<file path="config.mk">
export PLATFORM = ihp-sg13g2
export DESIGN_NAME = mem_arbiter
export DESIGN_NICKNAME = d
export VERILOG_FILES = /design/src/rtl/mem_arbiter.sv
export SDC_FILE = /design/constraint.sdc
export NUM_CORES = 1
export LEC_CHECK = 0
export BUFFER_PORTS_ARGS = -buffer_cell sg13g2_buf_2
export CAP_MARGIN = 20
export CORE_UTILIZATION = 45
export DETAILED_ROUTE_END_ITERATION = 8
export HOLD_SLACK_MARGIN = 0.12
export PLACE_DENSITY = 0.82
export SYNTH_ARGS = -nofsm -noshare
export SYNTH_HDL_FRONTEND = slang
export SYNTH_SLANG_ARGS = --single-unit
</file>
<file path="constraint.sdc">
create_clock -name clk -period 2.8 [get_ports clk]
set_input_delay 0.28 -clock clk [delete_from_list [all_inputs] [get_ports clk]]
set_output_delay 0.28 -clock clk [all_outputs]
set_load 0.02 [all_outputs]
</file>
<file path="src/rtl/mem_arbiter.sv">
// rtl/mem_arbiter.sv - CPU/DMA arbiter for the shared SRAM processor port
module mem_arbiter #(
  parameter int ADDR_WIDTH = 18,
  parameter int WORD_WIDTH = 36,
  parameter int NXM_CYCLES = 64
) (
  input  logic                  clk,
  input  logic                  reset,
  input  logic [ADDR_WIDTH-1:0] cpu_addr,
  input  logic [WORD_WIDTH-1:0] cpu_write_data,
  input  logic                  cpu_read,
  input  logic                  cpu_write,
  input  logic                  cpu_user,
  output logic [WORD_WIDTH-1:0] cpu_read_data,
  output logic                  cpu_ack,
  output logic                  cpu_nxm,
  input  logic [ADDR_WIDTH-1:0] dma_addr,
  input  logic [WORD_WIDTH-1:0] dma_write_data,
  input  logic                  dma_read,
  input  logic                  dma_write,
  input  logic                  dma_user,
  output logic [WORD_WIDTH-1:0] dma_read_data,
  output logic                  dma_ack,
  output logic                  dma_nxm,
  output logic [ADDR_WIDTH-1:0] mem_addr,
  output logic [WORD_WIDTH-1:0] mem_write_data,
  output logic                  mem_read,
  output logic                  mem_write,
  output logic                  mem_user,
  input  logic [WORD_WIDTH-1:0] mem_read_data,
  input  logic                  mem_ack
);

  typedef enum logic [1:0] {IDLE, BUSY_CPU, BUSY_DMA, DONE} state_t;

  localparam int CNT_WIDTH = (NXM_CYCLES > 2) ? $clog2(NXM_CYCLES) : 1;

  state_t               state, state_next;
  logic                 last_grant;  // 1 = DMA held the port last
  logic [CNT_WIDTH-1:0] cnt;
  logic                 cpu_req, dma_req, grant, grant_dma;
  logic                 owner_req, owner_ack, timeout, complete;

  assign cpu_req   = cpu_read | cpu_write;
  assign dma_req   = dma_read | dma_write;
  assign grant     = (cpu_req | dma_req) & ~mem_ack;
  assign grant_dma = dma_req & (~cpu_req | ~last_grant);
  assign owner_req = last_grant ? dma_req : cpu_req;
  assign owner_ack = last_grant ? dma_ack : cpu_ack;
  // The edge that would take the counter to NXM_CYCLES-1 is the timeout edge.
  assign timeout   = (cnt == CNT_WIDTH'(NXM_CYCLES - 2));
  assign complete  = mem_ack | timeout;

  always_ff @(posedge clk or posedge reset) begin
    if (reset) state <= IDLE;
    else       state <= state_next;
  end

  always_comb begin
    state_next = state;
    case (state)
      IDLE:               if (grant) state_next = grant_dma ? BUSY_DMA : BUSY_CPU;
      BUSY_CPU, BUSY_DMA: if (complete) state_next = DONE;
      // Once the ack has been withdrawn the requester has released; only a stale mem_ack holds us.
      DONE:               if (!mem_ack && (!owner_req || !owner_ack)) state_next = IDLE;
      default:            state_next = IDLE;
    endcase
  end

  always_ff @(posedge clk or posedge reset) begin
    if (reset) begin
      last_grant     <= 1'b1;
      cnt            <= '0;
      mem_addr       <= '0;
      mem_write_data <= '0;
      mem_read       <= 1'b0;
      mem_write      <= 1'b0;
      mem_user       <= 1'b0;
      cpu_read_data  <= '0;
      cpu_ack        <= 1'b0;
      cpu_nxm        <= 1'b0;
      dma_read_data  <= '0;
      dma_ack        <= 1'b0;
      dma_nxm        <= 1'b0;
    end else begin
      case (state)
        IDLE: if (grant) begin
          mem_addr       <= grant_dma ? dma_addr : cpu_addr;
          mem_write_data <= grant_dma ? dma_write_data : cpu_write_data;
          mem_user       <= grant_dma ? dma_user : cpu_user;
          mem_write      <= grant_dma ? dma_write : cpu_write;
          mem_read       <= grant_dma ? (dma_read & ~dma_write) : (cpu_read & ~cpu_write);
          cnt            <= '0;
          last_grant     <= grant_dma;
        end
        BUSY_CPU, BUSY_DMA: begin
          cnt <= cnt + 1'b1;
          if (complete) begin
            mem_read  <= 1'b0;
            mem_write <= 1'b0;
            if (state == BUSY_DMA) begin
              dma_ack <= 1'b1;
              dma_nxm <= ~mem_ack;
              if (mem_read) dma_read_data <= mem_ack ? mem_read_data : '0;
            end else begin
              cpu_ack <= 1'b1;
              cpu_nxm <= ~mem_ack;
              if (mem_read) cpu_read_data <= mem_ack ? mem_read_data : '0;
            end
          end
        end
        DONE: if (!owner_req) begin
          cpu_ack <= 1'b0;
          cpu_nxm <= 1'b0;
          dma_ack <= 1'b0;
          dma_nxm <= 1'b0;
        end
        default: ;
      endcase
    end
  end

endmodule

</file>
After elaboration in Yosys (flattened, before gate mapping). Cells that the tools add are included. W data, S select, Z words.

Bits of input ports: 153. Output and inout port bits: 133. Register bits after elaboration: 142.

Equality and inequality tests: 10. Reduce and logical (&&, ||, !) cells: 17. Add/subtract/negate cells: 1. Bitwise logic cells: 15. Mux-type cells: 33.

Operators by type and width (count): $mux W36 (2); $mux W18 (1); $mux W1 (17); $reduce_and A4 Y1 (4); $ne A2 B2 Y1 const B (6); $pmux W1 S2 (6); $pmux W6 S2 (1); $mux W2 (4); $add A6 B1 Y6 const B (1); $eq A6 B6 Y1 const B (1); $mux W6 (1); $not A1 Y1 (6); $pmux W2 S3 (1); $reduce_and A3 Y1 (2); $or A1 B1 Y1 (5); $and A1 B1 Y1 (4); $eq A2 B2 Y1 const B (2); $reduce_and A2 Y1 (2); $reduce_bool A2 Y1 (2); $logic_not A1 Y1 (3); $eq A2 B1 Y1 const B (1); $logic_not A2 Y1 (1); $reduce_or A2 Y1 (1); $logic_and A1 B1 Y1 (1); $logic_or A1 B1 Y1 (1).

Logic depth before layout (Yosys ltp). Gate-level depths: netlist of run 1.

Depth after elaboration: 7. Gate-level depth with buffers: 9. Mapped depth without buffers: 5.

Least setup slack after synthesis of run 1. Ideal clock, no wire load.

Kind: in2reg. Start point: input port cpu_write. End point: register mem_write_data[10]. Slack: 1.692 ns. Data arrival time: 0.984 ns. Cell stages on the path: 9. Cells stage by stage: nor2_1 a21o_1 buf_8 nor2b_1 buf_4 buf_8 buf_8 nor2_1 a21oi_1.

Word-level cells in the longest chain between the ends: 5.

Ends and longest elaborated chain: start, declared (RTL line 12) `input logic cpu_write,`; $or A1 B1 Y1 * (RTL line 44) `assign cpu_req = cpu_read | cpu_write;`; $not A1 Y1 (RTL line 47) `assign grant_dma = dma_req & (~cpu_req | ~last_grant);`; $or A1 B1 Y1 (RTL line 47); $and A1 B1 Y1 (RTL line 47); $mux W36 (RTL line 89) `mem_write_data <= grant_dma ? dma_write_data : cpu_write_data;`; end signal, assigned (RTL line 89); end, declared (RTL line 26) `output logic [WORD_WIDTH-1:0] mem_write_data,`.

Mark *: on every way between the ends. The rest lies on a longest branch, timed or not. A chain may end at the register's enable or synchronous reset.

Worst setup path after layout of run 1.
Start point: register state[0]. End point: register mem_write_data[11].

Word-level cells in the longest chain between the ends: 2.

Ends and longest elaborated chain: start, declared (RTL line 38) `state_t state, state_next;`; start signal, assigned (RTL line 56) `else state <= state_next;`; $logic_not A2 Y1 (RTL line 86) `case (state)`; $reduce_and A2 Y1 (no source line).

No other way between the ends.

==> flow_metrics.env, run 1 <==
export IMPL_cts_root_buf="buf_8"
export IMPL_largest_family_of_logic_cells_by_synthesized_area="compound AO/OA/AOI/OAI gates"
export IMPL_fanout_violations=1
export IMPL_die_w_um=195
export IMPL_crit_path_end_kind="register"
export IMPL_cts_tree="done"
export IMPL_globalRoute_totalOverflow=0
export IMPL_yosys_area_top_type="dfrbpq_1"
export IMPL_critical_path_reg2reg_startpoint="state[0]"
export IMPL_synthDominantCellAreaShare=0.604
export IMPL_critical_path_required_ns=3.03
export IMPL_number_of_drc_markers_after_the_initial_detailed_route_iteration=431
export IMPL_violations="fanout limit"
export IMPL_route_vias_total=6438
export IMPL_synth_warning_count=1
export IMPL_setup_viol_count_final=0
export IMPL_yosys_cell_count_top_type="dfrbpq_1"
export IMPL_path_max_fanout=8
export IMPL_cellLeakagePower_nw=661
export IMPL_post_route_drc_count=0
export IMPL_die_height_um=195
export IMPL_syn_avg_cell_area_um2=17.9
export IMPL_synth_top_flop_cell="dfrbpq_1"
export IMPL_cts_root_to_sink_buffers=3
export IMPL_synth_cells_most_frequent="dfrbpq_1 (142), a21oi_1 (122), inv_1 (81), a22oi_1 (75), nor2_1 (65)"
export IMPL_clock_skew_final_ns=0.00611
export IMPL_status="finished, violations left"
export IMPL_register_bit_total_from_synthesis=142
export IMPL_fp_dieArea_mm2=0.0380
export IMPL_timing_setup_tns_ns=0
export IMPL_clk_pin_slew_worst_paths_ns=0.02
export IMPL_cts_sinks=142
export IMPL_grt_use_total=0.111
export IMPL_min_period_ns=1.77
export IMPL_drt_pre_antenna_iters=5
export IMPL_synth_cells=645
export IMPL_net_count_after_synthesis=798
export IMPL_worst_skew_pair_late_latency_ns=0.37
export IMPL_final_hold_worst_slack_ns=0.131
export IMPL_sequential_area_share_after_synthesis=0.604
export IMPL_num_tap_cells=0
export IMPL_synthesized_area_fraction_occupied_by_xor_and_xnor_cells=0
export IMPL_max_cap_violations=0
export IMPL_worstMarginPinSlew_ns=0.722
export IMPL_core_area_mm2=0.0247
export IMPL_htree_levels=5
export IMPL_synthesis_area_mm2=0.0115
export IMPL_drive_gt1_frac=0.314
export IMPL_netlist_top_cells_area="dfrbpq_1 (60%), a21oi_1 (9.6%), a22oi_1 (7.1%)"
export IMPL_numPortBuffers=285
export IMPL_vdd_drop_max_uv=9700
export IMPL_via_per_inst=5.91
export IMPL_arrival_ns=2.00
export IMPL_power_per_cell_area_mw_per_mm2=563
export IMPL_pin_count=286
export IMPL_core_rowCount=41
export IMPL_fmaxAchievable_mhz=565
export IMPL_cp_startpoint="state[0]"
export IMPL_synth_cell_type_count=25
export IMPL_final_antenna_net_count=0
export IMPL_relSlewSlack=0.712
export IMPL_worstHoldPathType="input port to register"
export IMPL_worst_setup_path_start_kind="register"
export IMPL_placer_s_final_routability_congestion_estimate=0.591
export IMPL_grt_start_max_net_pins=17
export IMPL_timing_setup_critical_path_class="register to register"
export IMPL_dpl_hpwl_um=24000
export IMPL_layout_worst_path_cycle_share=0.632
export IMPL_grt_pass1_vias=6436
export IMPL_hold_sp="dma_write_data[12]"
export IMPL_area_growth_pct=44.1
export IMPL_avgRoutedWirePerCell_um=29.4
export IMPL_cts_inserted_buffers=49
export IMPL_muxShareOfSynthArea=0.00158
export IMPL_initial_utilization=0.466
export IMPL_maxSlewViolCount=0
export IMPL_yosys_area_share_simple=0.114
export IMPL_grt_setup_unrepaired="no"
export IMPL_final_hold_violation_count=0
export IMPL_synth_compound_area_frac=0.184
export IMPL_postRouteWirelength_um=32100
export IMPL_final_net_count=1230
export IMPL_wire_length_of_the_first_global_routing_pass_um=48200
export IMPL_number_of_antenna_violations_at_the_first_check_in_global_routing=0
export IMPL_num_antenna_cells=0
[sequential cells by signal, indices dropped and copies added (netlist names), 2 cells and up]
signal	count
mem_write_data	36
cnt	6
mem_addr	18
cpu_read_data	36
state	2
dma_read_data	36
[worst paths after layout]
check / end / slack, ns / cells past startpoint
max in group asynchronous: dma_read_data[12] / 1.83 / 5
min in group asynchronous: dma_read_data[21] / 0.19 / 2
setup reg to reg: mem_write_data[11] / 1.03 / 8
setup / recovery: mem_write_data[11] / 1.03 / 8
hold reg to reg: dma_read_data[29] / 0.30 / 2
hold / removal: mem_write_data[12] / 0.13 / 3
[power by group]
part | switching, mW | total, mW | internal, mW
Combinational | 1.50 | 2.47 | 0.978
Sequential | 0.377 | 4.45 | 4.07
Clock | 0.722 | 2.43 | 1.71
Total | 2.60 | 9.35 | 6.75
[final cells by class]
cell class | count | area (um^2)
Sequential cell | 142 | 6960
Clock buffer | 49 | 1500
Clock inverter | 14 | 76.2
Inverter | 81 | 443
Multi-Input combinational cell | 374 | 3460
Timing Repair Buffer | 429 | 4170
Fill cell | 1122 | 8100
[stage by stage]
stage	cell area, um^2	setup WS (ns)	utilization	power, mW	std cells
finish	16600	1.03	0.672	9.35	1089
global route	16600	0.758	0.672	9.75	1089
CTS	16600	0.965	0.672	9.35	1088
detailed placement	14100	0.983	0.572	6.86	971
global placement	14100	1.08	0.572	6.78	971
floorplan	11500	1.07	-	5.76	645
[per-layer routing]
| layer | global-route usage | wire, um | vias up |
|---|---|---|---|
| Metal1 | - | - | 3182 |
| Metal2 | 0.305 | 17900 | 3013 |
| Metal3 | 0.154 | 12500 | 243 |
| Metal4 | 0.00277 | 1660 | 0 |
| Metal5 | 0 | 0 | - |
[kinds of logic (layout without fill, tap and decap cells)]
kind of cell | count (synthesis) | after routing
mux | 1 | 1
buf+inv | 129 | 573
compound gates | 214 | 214
flops | 142 | 142
simple gates | 159 | 159
[worst max-delay path, cell delays in order (launching register included)]
cell and delay, ns:
dfrbpq_1 0.21, buf_1 0.13, nor2_1 0.22, nor2b_1 0.38
buf_1 0.22, buf_1 0.16, buf_1 0.17, nor2_1 0.07
a21oi_1 0.08
[what timing repair did]
item / in CTS / in global routing
hold endpoints to repair: 76 / 1
hold buffers: 54 / 1
setup buffers: 0 / 0
resized for setup: 0 / 0
[cells in the final DEF, fill, tap and decap left out, types with 2 or more instances in the layout]
master | netlist | final
a221oi_1 | 6 | 6
nor2_1 | 65 | 65
buf_4 | 12 | 2
inv_1 | 81 | 94
nor3_1 | 4 | 4
and2_1 | 60 | 60
buf_8 | 12 | 34
a21o_1 | 4 | 4
nor4_1 | 2 | 2
dfrbpq_1 | 142 | 142
buf_16 | 0 | 16
or2_1 | 2 | 2
a21oi_1 | 122 | 122
buf_2 | 19 | 288
a22oi_1 | 75 | 75
dlygate4sd3_1 | 0 | 55
nand2_1 | 14 | 14
nand2b_1 | 3 | 3
o21ai_1 | 7 | 7
nand3_1 | 4 | 4
buf_1 | 5 | 83
Note: power is estimated with default switching activity, not from simulation.
==> inputs of run 2 (changes only) <==
==> constraint.sdc (replaced) <==
create_clock -name clk -period 1.5 [get_ports clk]
set_input_delay 0.15 -clock clk [delete_from_list [all_inputs] [get_ports clk]]
set_output_delay 0.15 -clock clk [all_outputs]
set_load 0.02 [all_outputs]
==> run 2 against run 1 <==
The run still ends with fanout limit unresolved. Clock power rose by 90%. Global-route usage up 2.4 points. Core utilization up 6.8 points. Largest power group unchanged.
==> flow_metrics.env, run 2 (synthesis results as in run 1) <==
export IMPL_layout_worst_path_cycle_share=0.986
export IMPL_grt_pass1_vias=7347
export IMPL_fp_dieArea_mm2=0.0380
export IMPL_number_of_drc_markers_after_the_initial_detailed_route_iteration=751
export IMPL_dpl_hpwl_um=24000
export IMPL_cts_root_to_sink_buffers=3
export IMPL_pin_count=286
export IMPL_core_rowCount=41
export IMPL_min_period_ns=1.48
export IMPL_fmaxAchievable_mhz=676
export IMPL_cts_root_buf="buf_8"
export IMPL_arrival_ns=1.71
export IMPL_relSlewSlack=0.891
export IMPL_numPortBuffers=285
export IMPL_path_max_fanout=8
export IMPL_route_vias_total=7542
export IMPL_power_share_clock=0.254
export IMPL_num_fill_cells=927
export IMPL_num_tap_cells=0
export IMPL_worstHoldPathType="input port to register"
export IMPL_initial_utilization=0.466
export IMPL_fanout_violations=1
export IMPL_stdcell_area_mm2=0.0183
export IMPL_worst_skew_pair_late_latency_ns=0.37
export IMPL_htree_levels=5
export IMPL_power_switching_mw=5.23
export IMPL_wl_metal2_um=20900
export IMPL_finalPower_mw=18.2
export IMPL_postRouteWirelength_um=39400
export IMPL_avgRoutedWirePerCell_um=32.9
export IMPL_commonest_non_fill_non_tap_cell_in_the_layout="buf_2"
export IMPL_cts_tree="done"
export IMPL_netSwitchingFraction=0.287
export IMPL_detailroute_wirelength_metal3_um=13500
export IMPL_power_combinational_fraction=0.286
export IMPL_route_metal4_wl_um=4970
export IMPL_max_cap_violations=0
export IMPL_worstMarginPinSlew_ns=0.274
export IMPL_most_used_cells_in_the_layout_excluding_fill_and_tap_cells="buf_2 (299), dlygate4sd3_1 (145), dfrbpq_1 (141), a21oi_1 (121), inv_1 (94)"
export IMPL_cts_inserted_buffers=49
export IMPL_vdd_drop_max_uv=16200
export IMPL_post_route_drc_count=0
export IMPL_final_net_count=1340
export IMPL_critical_path_required_ns=1.73
export IMPL_clock_skew_final_ns=0.0107
export IMPL_maxSlewViolCount=0
export IMPL_die_w_um=195
export IMPL_clk_pin_slew_worst_paths_ns=0.03
export IMPL_crit_path_end_kind="register"
export IMPL_wire_length_of_the_first_global_routing_pass_um=57600
export IMPL_status="finished, violations left"
export IMPL_final_hold_violation_count=0
export IMPL_via_per_inst=6.29
export IMPL_drive_gt1_frac=0.300
export IMPL_globalRoute_totalOverflow=0
export IMPL_grt_start_max_net_pins=17
export IMPL_setup_viol_count_final=0
export IMPL_drt_pre_antenna_iters=5
export IMPL_placer_s_final_routability_congestion_estimate=0.579
export IMPL_worst_setup_path_start_kind="input port"
export IMPL_power_per_cell_area_mw_per_mm2=995
export IMPL_die_height_um=195
export IMPL_area_growth_pct=58.8
export IMPL_cts_sinks=142
export IMPL_num_antenna_cells=0
export IMPL_core_area_mm2=0.0247
export IMPL_post_dp_cell_area_mm2=0.0143
export IMPL_internal_power_mw=13.0
export IMPL_final_antenna_net_count=0
export IMPL_pwr_share_seq=0.460
export IMPL_largest_registers="cpu_read_data: 36 flops, dma_read_data: 36 flops, mem_write_data: 36 flops"
export IMPL_violations="fanout limit"
export IMPL_timing_setup_critical_path_class="input port to register"
export IMPL_cellLeakagePower_nw=605
export IMPL_timing_setup_tns_ns=0
export IMPL_number_of_antenna_violations_at_the_first_check_in_global_routing=0
export IMPL_grt_use_total=0.135
## run 2: what timing repair did
| item | in CTS | in global routing |
|---|---|---|
| setup buffers | 0 | 4 |
| hold endpoints to repair | 130 | 1 |
| gates resized for setup | 0 | 14 |
| hold buffers | 148 | 1 |
| setup endpoints to repair | 0 | 24 |
## run 2: through the flow
step	instances	setup slack (ns)	util	hold slack (ns)
final	1199	0.0204	0.741	0.0836
after global routing	1199	-0.0583	0.741	0.139
after CTS	1197	0.0122	0.739	0.129
after detailed placement	986	0.157	0.577	0.290
after global placement	986	0.273	0.577	0.288
after floorplan	645	0.461	-	0.275
## run 2: cell type report
type,count,area (um^2),area share
clock buffer,49,1500,0.0822
clock inverter,14,76.2,0.00417
inverter,81,446,0.0244
multi-input combinational,374,3470,0.190
sequential,142,6960,0.380
timing repair buffer,539,5840,0.319
## run 2: worst paths after layout
kind                              startpoint            endpoint  slack, ns  depth (start not counted)
setup / recovery                   dma_write  mem_write_data[13]       0.02                         10
setup reg to reg                  last_grant  mem_write_data[35]       0.06                          7
min in group asynchronous              reset   dma_read_data[30]       0.16                          3
hold / removal             cpu_write_data[1]   mem_write_data[1]       0.08                          4
hold reg to reg            cpu_read_data[16]   cpu_read_data[16]       0.30                          2
max in group asynchronous              reset  mem_write_data[15]       0.94                          4
## run 2: metal layers
metal | global-route usage | part of all wire | vias up
Metal1 | - | - | 3408
Metal2 | 0.379 | 0.53 | 3550
Metal3 | 0.158 | 0.34 | 576
Metal4 | 0.0321 | 0.13 | 8
Metal5 | 0 | 0.00076 | -
## run 2: critical path, cell delays in order
cell and delay (ns):
dlygate4sd3_1 0.37, buf_2 0.09, or2_1 0.12, o21ai_1 0.06, buf_2 0.15, buf_4 0.13, and2_1 0.10, a21oi_1 0.03
dlygate4sd3_1 0.39, a21oi_1 0.10
## run 2: power by group through the flow
stage          clock, mW  combinational (mW)  sequential, mW
2_1_floorplan          0                1.65            9.08
3_3_place_gp           0                4.43            8.27
3_5_place_dp           0                4.55            8.29
4_1_cts             4.58                5.00            8.29
5_1_grt             4.82                5.62            8.48
6_report            4.62                5.21            8.37
==> inputs of run 3 (changes only) <==
--- a/config.mk
+++ b/config.mk
@@ -7,6 +7,7 @@
 export LEC_CHECK = 0
 export BUFFER_PORTS_ARGS = -buffer_cell sg13g2_buf_2
 export CAP_MARGIN = 20
+export CORE_ASPECT_RATIO = 0.9
 export CORE_UTILIZATION = 45
 export DETAILED_ROUTE_END_ITERATION = 8
 export HOLD_SLACK_MARGIN = 0.12
==> run 3 against run 2 <==
The run still ends with fanout limit unresolved. Hold slack got worse by 0.015 ns. Via count fell by 4.8%. Non-clock buffer count rose by 2. Clock-buffer cell count did not move. Routed wire length fell by 5.1%. Sequential power fell by 0.5%. Sequential cell count did not move. Register-to-register slack improved by 0.02 ns. Largest power group unchanged. Highest routed layer unchanged.
==> flow_metrics.env, run 3 (synthesis results as in run 1) <==
export IMPL_status="finished, violations left"
export IMPL_violations="fanout limit"
export IMPL_drive_gt1_frac=0.300
export IMPL_cts_inserted_buffers=49
export IMPL_multi_input_comb_area_mm2=0.00346
export IMPL_largest_registers="cpu_read_data: 36 flops, dma_read_data: 36 flops, mem_write_data: 36 flops"
export IMPL_layout_worst_path_cycle_share=0.993
export IMPL_min_period_ns=1.49
export IMPL_grt_use_total=0.130
export IMPL_cts_sinks=142
export IMPL_num_fill_cells=980
export IMPL_cp_startpoint="dma_write"
export IMPL_grt_setup_unrepaired="yes"
export IMPL_grt_start_max_net_pins=17
export IMPL_worstMarginPinSlew_ns=0.245
export IMPL_reg2reg_slack_ns=0.08
export IMPL_final_net_count=1342
export IMPL_timing_setup_tns_ns=0
export IMPL_commonest_non_fill_non_tap_cell_in_the_layout="buf_2"
export IMPL_worst_hold_path_endpoint="mem_addr[7]"
export IMPL_via_per_inst=5.98
export IMPL_critical_path_reg2reg_startpoint="last_grant"
export IMPL_number_of_antenna_violations_at_the_first_check_in_global_routing=0
export IMPL_final_hold_violation_count=0
export IMPL_maxSlewViolCount=0
export IMPL_power_share_clock=0.253
export IMPL_drt_pre_antenna_iters=5
export IMPL_wl_metal2_um=20500
export IMPL_initial_utilization=0.465
export IMPL_die_height_um=187
export IMPL_vdd_drop_max_uv=11300
export IMPL_wire_length_of_the_first_global_routing_pass_um=54400
export IMPL_placer_s_final_routability_congestion_estimate=0.592
export IMPL_relSlewSlack=0.902
export IMPL_cts_tree="done"
export IMPL_crit_path_cell_trace="dlygate4sd3_1 > buf_2 > or2_1 > o21ai_1 > buf_4 > buf_4 > buf_8 > and2_1 > a21oi_1 > dlygate4sd3_1 > a21oi_1"
export IMPL_hold_sp="cpu_addr[7]"
export IMPL_max_stage_delay_ns=0.40
export IMPL_area_growth_pct=59.2
export IMPL_die_w_um=204
export IMPL_num_antenna_cells=0
export IMPL_power_per_cell_area_mw_per_mm2=984
export IMPL_clk_pin_slew_worst_paths_ns=0.03
export IMPL_fp_dieArea_mm2=0.0380
export IMPL_arrival_ns=1.72
export IMPL_number_of_drc_markers_after_the_initial_detailed_route_iteration=703
export IMPL_avgRoutedWirePerCell_um=31.1
export IMPL_timing_setup_critical_path_class="input port to register"
export IMPL_most_used_cells_in_the_layout_excluding_fill_and_tap_cells="buf_2 (296), dlygate4sd3_1 (143), dfrbpq_1 (141), a21oi_1 (121), inv_1 (94)"
export IMPL_fanout_violations=1
export IMPL_worst_skew_pair_late_latency_ns=0.37
export IMPL_final_antenna_net_count=0
export IMPL_post_place_cells=990
export IMPL_netSwitchingFraction=0.281
export IMPL_crit_reg2reg_capture="mem_addr[5]"
export IMPL_cellLeakagePower_nw=599
export IMPL_grt_pass1_vias=7077
export IMPL_worstHoldPathType="input port to register"
export IMPL_fmaxAchievable_mhz=671
export IMPL_core_area_mm2=0.0248
export IMPL_whs_path_depth=4
export IMPL_rr_worst_depth=7
export IMPL_power_switching_mw=5.08
export IMPL_path_max_fanout=8
export IMPL_final_hold_worst_slack_ns=0.0689
export IMPL_layout_area_seq_mm2=0.00696
export IMPL_postRouteWirelength_um=37400
export IMPL_num_tap_cells=0
export IMPL_dpl_hpwl_um=23300
export IMPL_power_combinational_fraction=0.286
export IMPL_max_cap_violations=0
export IMPL_cts_root_buf="buf_8"
export IMPL_setup_viol_count_final=0
export IMPL_internal_power_mw=13.0
export IMPL_route_vias_total=7179
export IMPL_htree_levels=5
export IMPL_critical_path_required_ns=1.74
export IMPL_final_core_utilization=0.740
export IMPL_globalRoute_totalOverflow=0
export IMPL_critPathSlowestCell="dlygate4sd3_1"
export IMPL_detailroute_wirelength_metal3_um=13800
export IMPL_crit_path_end_kind="register"
export IMPL_post_route_drc_count=0
export IMPL_pin_count=286
export IMPL_instances_no_fill=1201
export IMPL_cts_root_to_sink_buffers=3
export IMPL_numPortBuffers=285
export IMPL_clock_skew_final_ns=0.00520
export IMPL_pwr_share_seq=0.462
export IMPL_route_metal4_wl_um=3030
export IMPL_worst_setup_path_start_kind="input port"
export IMPL_core_rowCount=39
-- run 3: changes by cell type in the layout (fill, tap and decap cells not counted), sizes merged --
cell / change
dlygate4sd3: -2
buf: +4
-- run 3: routing by layer --
layer,global-route usage,share of wire,vias to the layer above
Metal1,-,-,3404
Metal3,0.169,0.37,397
Metal2,0.362,0.55,3376
Metal5,0,0.00045,-
Metal4,0.0157,0.081,2
-- run 3: final cells by class --
class,count,area share
clock buffers,49,0.0820
clock inverters,14,0.00416
inverters,81,0.0243
multi-input cells,374,0.189
flip-flops and latches,142,0.379
repair buffers,541,0.321
-- run 3: stage by stage --
step                      total power, mW  worst slack, ns  cell area (um^2)
after CTS                            17.9           0.0121             18300
after global placement               12.7            0.280             14300
after floorplan                      10.7            0.461             11500
after global routing                 18.8          -0.0184             18300
final                                18.0           0.0107             18300
after detailed placement             12.9            0.173             14300
-- run 3: critical path, delay by kind of cell --
| family | cells | cell delay [ns] |
|---|---|---|
| AOI/OAI and AO/OA | 3 | 0.17 |
| buffers and inverters | 6 | 1.19 |
| and+or+nand+nor | 2 | 0.20 |
-- run 3: how the worst max path moves through the flow --
stage,end,slack (ns)
5_1_grt,mem_write_data[24],-0.02
6_report,mem_write_data[30],0.01
4_1_cts,mem_write_data[24],0.01
3_3_place_gp,dma_read_data[33],0.28
3_5_place_dp,dma_read_data[18],0.17
2_1_floorplan,cpu_read_data[0],0.46
-- run 3: power groups by stage --
| stage | sequential, mW | clock (mW) | combinational (mW) |
|---|---|---|---|
| 2_1_floorplan | 9.08 | 0 | 1.65 |
| 3_3_place_gp | 8.25 | 0 | 4.47 |
| 3_5_place_dp | 8.29 | 0 | 4.57 |
| 4_1_cts | 8.28 | 4.56 | 5.08 |
| 5_1_grt | 8.46 | 4.78 | 5.56 |
| 6_report | 8.33 | 4.56 | 5.16 |
-- run 3: what timing repair did --
item,4_1_cts,5_1_grt
resized for setup,0,14
hold buffers,149,11
endpoints found under the setup margin,0,37
setup buffers,0,3
hold endpoints to repair,131,11
